File: config.mk
export PLATFORM = ihp-sg13g2
export DESIGN_NAME = pipeline_controller
export DESIGN_NICKNAME = d
export VERILOG_FILES = /design/src/rtl/pipeline_controller.sv
export SDC_FILE = /design/constraint.sdc
export NUM_CORES = 1
export LEC_CHECK = 0
export BUFFER_PORTS_ARGS = -buffer_cell sg13g2_buf_1
export CAP_MARGIN = 15
export CORE_AREA = 22 22 85 88
export DETAILED_ROUTE_END_ITERATION = 10
export DIE_AREA = 0 0 107 110
export HOLD_SLACK_MARGIN = 0.15
export MAX_ROUTING_LAYER = Metal4
export PLACE_DENSITY = 0.79
export SETUP_SLACK_MARGIN = 0.02
export SYNTH_ARGS = -nofsm -noshare
export SYNTH_HDL_FRONTEND = slang
export SYNTH_SLANG_ARGS = --single-unit
File: constraint.sdc
create_clock -name clk -period 0.9 [get_ports clk]
set_input_delay 0.09 -clock clk [delete_from_list [all_inputs] [get_ports clk]]
set_output_delay 0.09 -clock clk [all_outputs]
set_load 0.05 [all_outputs]
File: src/rtl/pipeline_controller.sv
// Hazard/sequencing controller for the 5-stage pipeline: load-use stalls, branch flushes, multiply freezes.
// Optional stall statistics counter enabled by defining PIPELINE_STALL_STATS_EN.
module pipeline_controller #(
   parameter int REG_ADDR_W = 3,
   parameter int MUL_CYCLES = 4,
   parameter int CNT_W      = 8
) (
   input  logic                  clk,
   input  logic                  flush,
   input  logic [REG_ADDR_W-1:0] id_rs,
   input  logic [REG_ADDR_W-1:0] id_rt,
   input  logic                  ex_memRead,
   input  logic [REG_ADDR_W-1:0] ex_rd,
   input  logic                  branch_taken,
   input  logic                  mul_start,
   input  logic                  mem_busy,
   output logic                  pc_we,
   output logic                  ifid_we,
   output logic                  idex_we,
   output logic                  exmem_we,
   output logic                  memwb_we,
   output logic                  idex_bubble,
   output logic                  ifid_flush_n,
   output logic                  idex_flush_n,
   output logic                  mul_done,
   output logic [15:0]           stall_cycles,
   output logic [1:0]            fsm_state
);

   typedef enum logic [1:0] {
      RUN      = 2'd0,
      FLUSH    = 2'd1,
      MUL_BUSY = 2'd2
   } state_t;

   state_t           state, state_next;
   logic [CNT_W-1:0] cnt, cnt_next;
   logic             flush_n_q, flush_n_next;
   logic             load_use;

   // Valid/ready style is not used here: every enable is a pure function of state and this cycle's inputs.
   assign load_use = ex_memRead && (ex_rd != '0) && ((ex_rd == id_rs) || (ex_rd == id_rt));

   always_ff @(posedge clk or negedge flush) begin
      if (!flush) begin
         state     <= RUN;
         cnt       <= '0;
         flush_n_q <= 1'b0;
      end else begin
         state     <= state_next;
         cnt       <= cnt_next;
         flush_n_q <= flush_n_next;
      end
   end

   always_comb begin
      pc_we        = 1'b0;
      ifid_we      = 1'b0;
      idex_we      = 1'b0;
      exmem_we     = 1'b0;
      memwb_we     = 1'b0;
      idex_bubble  = 1'b0;
      mul_done     = 1'b0;
      state_next   = state;
      cnt_next     = cnt;
      flush_n_next = flush_n_q;
      // While in reset or waiting on memory everything holds and all enables stay low.
      if (flush && !mem_busy) begin
         flush_n_next = 1'b1;
         case (state)
            RUN: begin
               if (branch_taken) begin
                  {pc_we, ifid_we, idex_we, exmem_we, memwb_we} = 5'b11111;
                  state_next   = FLUSH;
                  flush_n_next = 1'b0;
               end else if (mul_start) begin
                  cnt_next   = CNT_W'(MUL_CYCLES - 2);
                  state_next = MUL_BUSY;
               end else if (load_use) begin
                  {idex_we, exmem_we, memwb_we} = 3'b111;
                  idex_bubble = 1'b1;
               end else begin
                  {pc_we, ifid_we, idex_we, exmem_we, memwb_we} = 5'b11111;
               end
            end
            FLUSH: begin
               exmem_we   = 1'b1;
               memwb_we   = 1'b1;
               state_next = RUN;
            end
            MUL_BUSY: begin
               if (cnt == '0) begin
                  {pc_we, ifid_we, idex_we, exmem_we, memwb_we} = 5'b11111;
                  mul_done   = 1'b1;
                  state_next = RUN;
               end else begin
                  cnt_next = cnt - CNT_W'(1);
               end
            end
            default: state_next = RUN;
         endcase
      end
   end

   assign ifid_flush_n = flush_n_q;
   assign idex_flush_n = flush_n_q;
   assign fsm_state    = state;

`ifdef PIPELINE_STALL_STATS_EN
   logic [15:0] stall_q;

   always_ff @(posedge clk or negedge flush) begin
      if (!flush) begin
         stall_q <= '0;
      end else if (!pc_we && (stall_q != 16'hFFFF)) begin
         stall_q <= stall_q + 16'd1;
      end
   end

   assign stall_cycles = stall_q;
`else
   assign stall_cycles = 16'h0000;
`endif

endmodule

==> results.yml, run 1 <==
global_route:
  antenna_found_initial: 0
  overflow: 0
  grt_pass1_vias: 947
  track_usage_pct: 7.03
  grt_pass1_wl_um: 6500
  grt_max_degree: 9
clock_tree:
  clkTransAtPathRegs_ns: 0.07
  cts_sinks: 11
  clock_latency_ns: 0.17
  cts_tree: "built"
  clk_path_buf_depth: 2
  numCtsBuffers: 3
  cts_root_buf: "buf_2"
  cts-htree-levels: 1
  ctsHoldBuffers: 0
floorplan:
  die_x_um: 107
  dieArea_um2: 11800
  coreArea_um2: 4040
  start_util_pct: 37.4
  num_rows: 17
  ios: 42
  tap_cells: 0
  dieHeight_um: 110
setup_path:
  path_max_fanout: 3
  critical_path_class: "reg2out"
  cp_cell_sequence: "nor4_2 > nand3_1 > a221oi_1 > buf_2 > buf_8"
  endpoint_kind: "output port"
  crit_arrival_ns: 1.08
  worst-path-buf-inv: 2
  cp-start-kind: "flop"
  slowest_stage: "nor4_2"
  crit_family: "simple AND/OR/NAND/NOR gates"
  required_ns: 0.81
  max_stage_delay_ns: 0.21
timing:
  finalCritPeriodShare_pct: 130
  drv_slew: 0
  hold_viol: 0
  worstMarginPinSlew_ns: 0.232
  period_needed_ns: 1.17
  worst_slack_ns: -0.274
  grt_setup_unrepaired: "true"
  relSlewSlack_pct: 90.7
  setup_violations: 16
  fmax_mhz: 852
  drv_fanout: 0
  clock_skew_ns: 0.00386
cells_and_area:
  fin_cells: 173
  syn2layout_area_growth_pct: 42.4
  layout-drive-gt1-share_pct: 25.4
  antennaDiodeCount: 0
  nFillCells: 230
  layout.nets: 189
power_and_ir_drop:
  powerDensity_nw_per_um2: 1210
  power_leakage_uw: 0.132
  seq_power_share_pct: 40.6
  p_int_uw: 1580
  netSwitchingPower_uw: 1020
  swShare_pct: 39.3
  p_comb_share_pct: 52.6
  ir_worst_vdd_uv: 6420
  p_clk_share_pct: 6.8
place:
  dp_hpwl_um: 3330
  place_congestion: 0.752
  dp_slack_ns: -0.0513
  dp.cells: 164
  io_buffers: 25
yosys:
  postSynthCellCount: 112
  synthTopCellsByArea: "dfrbpq_1 (36%), buf_1 (9.1%), xnor2_1 (5.8%)"
  ys.flop_type: "dfrbpq_1"
  synth-warning-count: 1
  synth_commonest_cells: "buf_1 (19), dfrbpq_1 (11), inv_1 (11), a21oi_1 (9)"
  ys_seq_area_share_pct: 35.6
  avgSynthCellArea_um2: 13.5
  yosys_register_bits: 11
  synth_top_area_share_pct: 35.6
  yosysTopAreaCell: "dfrbpq_1"
  yosysMostFrequentCell: "buf_1"
  synth_cell_types: 27
  syn_area_um2: 1510
run:
  max_cap_violations: 0
routing:
  dr.pass1.iters: 4
  metal4_length_um: 163
  dr.first_iter.drc_count: 80
  wl_um: 4040
  ant_nets: 0
  avgRoutedWirePerCell_um: 23.3
  drc: 0
  wl_metal2_um: 2030
  wl_metal3_um: 1840
  num_vias: 941
  vias_per_cell: 5.44
status:
  status: "finished, violations left"
  violations: "setup timing"
hold_path:
  hold_path_class: "in2reg"
==> power groups by stage <==
| stage | registers, uW | logic (uW) | clock network (uW) |
|---|---|---|---|
| after floorplan | 1180 | 677 | 0 |
| after global placement | 1050 | 1200 | 0 |
| after detailed placement | 1060 | 1250 | 0 |
| after CTS | 1050 | 1300 | 180 |
| after global routing | 1070 | 1470 | 199 |
| final | 1060 | 1370 | 177 |
==> worst paths after layout <==
| kind | start | to | slack [ns] | depth (start not counted) |
|---|---|---|---|---|
| worst max-delay path | cnt[0] | memwb_we | -0.27 | 5 |
| worst max register to register | cnt[0] | cnt[6] | -0.18 | 6 |
| worst min register to register | idex_flush_n | idex_flush_n | 0.32 | 2 |
| worst min-delay path | branch_taken | idex_flush_n | 0.17 | 3 |
| min in group asynchronous | flush | fsm_state[0] | 0.29 | 2 |
| max in group asynchronous | flush | cnt[2] | 0.36 | 3 |
==> state kept, by name (all words and copies together), names as in the netlist <==
register      count
fsm_state         2
cnt               8
idex_flush_n      1
==> cell usage in the layout, fill, tap and decap left out, types with 2 or more instances in the layout <==
cell      instances
dfrbpq_2          6
tielo            16
nor4_2            3
nand2_2           2
buf_8             8
inv_1            12
a22oi_1           5
nand3b_1          2
o21ai_1           5
nor4_1            2
a221oi_1          5
nand2b_1          2
dfrbpq_1          5
xnor2_1           6
nor2_2            3
a21oi_1           5
nand3_1           5
a21oi_2           5
nor2_1            4
buf_1            45
buf_2            11
nand4_1           2
nor2b_1           3
nand2_1           3
nor2b_2           2
==> per-stage QoR <==
stage	utilization, %	total power, uW	hold slack, ns	cell area, um^2	TNS [ns]
2_1_floorplan	-	1860	0.159	1650	-1.83
4_1_cts	52.5	2540	0.165	2120	-2.49
3_5_place_dp	50.4	2310	0.299	2040	-0.487
6_report	53.3	2600	0.170	2160	-2.68
5_1_grt	53.3	2740	0.173	2160	-3.75
3_3_place_gp	50.4	2250	0.290	2040	-0.340
==> cell families (layout without fill, tap and decap cells) <==
logic type             after synthesis  after routing  share of synthesized area, %
AO/OA/AOI/OAI                       26             26                          18.7
buffers and inverters               30             76                          13.1
XOR/XNOR                             6              6                          5.76
other                                1             16                         0.480
flip-flops                          11             11                          35.6
AND/OR/NAND/NOR                     38             38                          26.4
==> per-layer routing <==
layer / global-route usage (%) / share of wire, % / vias up
Metal3: 7.68 / 46 / 28
Metal2: 13.2 / 50 / 422
Metal4: 0.0817 / 4.0 / 0
Metal5: - / 0 / -
Metal1: - / - / 491
==> worst reg2reg max path: stages, from the launching register on <==
cell	delay [ns]
dfrbpq_2	0.20
nor4_2	0.21
buf_1	0.11
a21o_2	0.11
buf_2	0.08
a21oi_2	0.12
a22oi_1	0.11
==> layout make-up <==
cell class | count | area (um^2) | area share, %
inverter | 11 | 59.9 | 2.78
tie | 16 | 116 | 5.39
sequential | 11 | 550 | 25.5
clock inverter | 1 | 5.44 | 0.253
multi-input combinational | 70 | 809 | 37.5
clock buffer | 3 | 27.2 | 1.26
timing repair buffer | 61 | 588 | 27.3
==> what timing repair did <==
action,in CTS,in global routing
setup endpoints to repair,16,19
pin swaps,6,6
resized for setup,7,6
setup buffers,4,3
gates cloned,0,0
Power figures use the tool's default switching activity.
==> inputs of run 2 (changes only) <==
--- a/config.mk
+++ b/config.mk
@@ -12,7 +12,7 @@
 export DIE_AREA = 0 0 107 110
 export HOLD_SLACK_MARGIN = 0.15
 export MAX_ROUTING_LAYER = Metal4
-export PLACE_DENSITY = 0.79
+export PLACE_DENSITY_LB_ADDON = 0.15
 export SETUP_SLACK_MARGIN = 0.02
 export SYNTH_ARGS = -nofsm -noshare
 export SYNTH_HDL_FRONTEND = slang
==> run 2 against run 1 <==
Die area unchanged. Fmax increased by 0.29%. Highest routed layer unchanged. Combinational power about the same. Global-route usage decreased by 0.11 points. Worst setup slack improved by 0.0034 ns. Critical path type unchanged. The run still ends with setup timing unresolved. Non-clock buffer count increased by 2. Critical endpoint unchanged. Wire length decreased by 2.3%. Sequential power about the same. Core utilization increased by 0.99 points. Clock-buffer cell count unchanged.
==> results.yml, run 2 (synthesis results as in run 1) <==
power_and_ir_drop:
  swShare_pct: 38.6
  p_comb_share_pct: 52.9
  powerDensity_nw_per_um2: 1190
  p_clk_share_pct: 7.0
  netSwitchingPower_uw: 1010
  ir_worst_vdd_uv: 7430
  p_int_uw: 1600
  seq_power_share_pct: 40.1
  power_leakage_uw: 0.129
timing:
  worst_slack_ns: -0.270
  finalSetupTns_ns: -2.84
  hold_viol: 0
  relSlewSlack_pct: 90.1
  finalCritPeriodShare_pct: 130
  fmax_mhz: 855
  drv_slew: 0
  period_needed_ns: 1.17
  drv_fanout: 0
  grt_setup_unrepaired: "true"
  worstMarginPinSlew_ns: 0.247
  clock_skew_ns: 0.00347
  setup_violations: 16
  holdWs_ns: 0.201
global_route:
  track_usage_pct: 6.92
  antenna_found_initial: 0
  grt_pass1_wl_um: 6360
  overflow: 0
  grt_max_degree: 9
  grt_pass1_vias: 959
cells_and_area:
  antennaDiodeCount: 0
  layout-drive-gt1-share_pct: 24.6
  regMostFlops: "cnt"
  fin_cells: 175
  layout.nets: 191
  layout_common_cells: "buf_1 (45), tielo (16), inv_1 (12), buf_2 (12), buf_8 (7)"
  largest_register_ffs: 8
  layout_commonest_cell: "buf_1"
  postLayoutCoreUtil_pct: 54.3
  syn2layout_area_growth_pct: 45.1
setup_path:
  cp-start-kind: "flop"
  r2r_cells: 6
  crit_arrival_ns: 1.08
  critical_path_class: "reg2out"
  worstSetupStartpoint: "cnt[6]"
  endpoint_kind: "output port"
  rrSetupSlack_ns: -0.19
  path_max_fanout: 3
  r2r_end: "cnt[0]"
  r2r_start: "cnt[1]"
  required_ns: 0.81
place:
  dp.cells: 160
  dp_hpwl_um: 3150
  io_buffers: 25
  place_congestion: 0.727
floorplan:
  num_rows: 17
  die_x_um: 107
  ios: 42
  start_util_pct: 37.4
  tap_cells: 0
  dieArea_um2: 11800
  coreArea_um2: 4040
  dieHeight_um: 110
run:
  max_cap_violations: 0
routing:
  dr.pass1.iters: 4
  ant_nets: 0
  drc: 0
  dr.first_iter.drc_count: 69
  vias_per_cell: 5.30
  avgRoutedWirePerCell_um: 22.5
  wl_um: 3940
  num_vias: 927
hold_path:
  worstHoldPathCells: 4
  min_from: "flush"
  hold_path_class: "in2reg"
  min_to: "fsm_state[1]"
clock_tree:
  cts-htree-levels: 1
  numCtsBuffers: 3
  cts_sinks: 11
  clk_path_buf_depth: 2
  cts_tree: "built"
  clock_latency_ns: 0.17
  clkTransAtPathRegs_ns: 0.07
  cts_root_buf: "buf_2"
status:
  violations: "setup timing"
  status: "finished, violations left"
[run 2: cell types whose count changed in the layout (fill, tap and decap cells not counted)]
cell / change
dlygate4sd3_1: +1
buf_8: -1
buf_16: +1
dfrbpq_1: +1
a21oi_1: +1
a21oi_2: -1
dfrbpq_2: -1
buf_2: +1
[run 2: worst max-delay path, cell delays in order, from the launching register on]
cell	delay (ns)
dfrbpq_2	0.21
nor4_2	0.20
nand3_1	0.12
a221oi_1	0.16
buf_2	0.13
buf_8	0.09
[run 2: how the worst max path moves through the flow]
stage               end  slack, ns  cells after the start
6_report       memwb_we      -0.27                      5
5_1_grt        exmem_we      -0.41                      5
4_1_cts        memwb_we      -0.28                      5
3_5_place_dp   memwb_we      -0.08                      5
3_3_place_gp   exmem_we      -0.08                      5
2_1_floorplan     pc_we      -0.59                      4
[run 2: metrics by stage]
stage / worst slack, ns / total power (uW) / area (um^2)
after floorplan: -0.587 / 1860 / 1650
after detailed placement: -0.0815 / 2280 / 2020
after global placement: -0.0803 / 2270 / 2020
after global routing: -0.413 / 2790 / 2200
after CTS: -0.281 / 2600 / 2210
final: -0.270 / 2610 / 2200
[run 2: per-layer routing]
layer / GRT usage [%] / routed length, um / vias to the layer above
Metal5: - / 0 / -
Metal4: 0 / 96 / 0
Metal3: 7.83 / 1700 / 22
Metal1: - / - / 494
Metal2: 12.7 / 2140 / 411
[run 2: layout make-up]
class / instances / area [um^2]
repair buffers: 63 / 635
flip-flops and latches: 11 / 548
multi-input cells: 70 / 804
fillers: 229 / 1850
tie cells: 16 / 116
clock inverters: 1 / 5.44
inverters: 11 / 59.9
clock buffers: 3 / 27.2
[run 2: power by group through the flow]
| stage | clock network [uW] | registers (uW) | logic [uW] |
|---|---|---|---|
| floorplan | 0 | 1180 | 677 |
| global placement | 0 | 1060 | 1210 |
| detailed placement | 0 | 1070 | 1210 |
| CTS | 187 | 1040 | 1370 |
| global route | 203 | 1060 | 1520 |
| finish | 183 | 1050 | 1380 |
[run 2: timing repair]
item	4_1_cts	5_1_grt
cloned	0	0
gates resized for setup	9	1
endpoints found under the setup margin	15	16
hold buffers	1	0
hold endpoints to repair	2	0
setup buffers	10	2
pin swaps	7	5
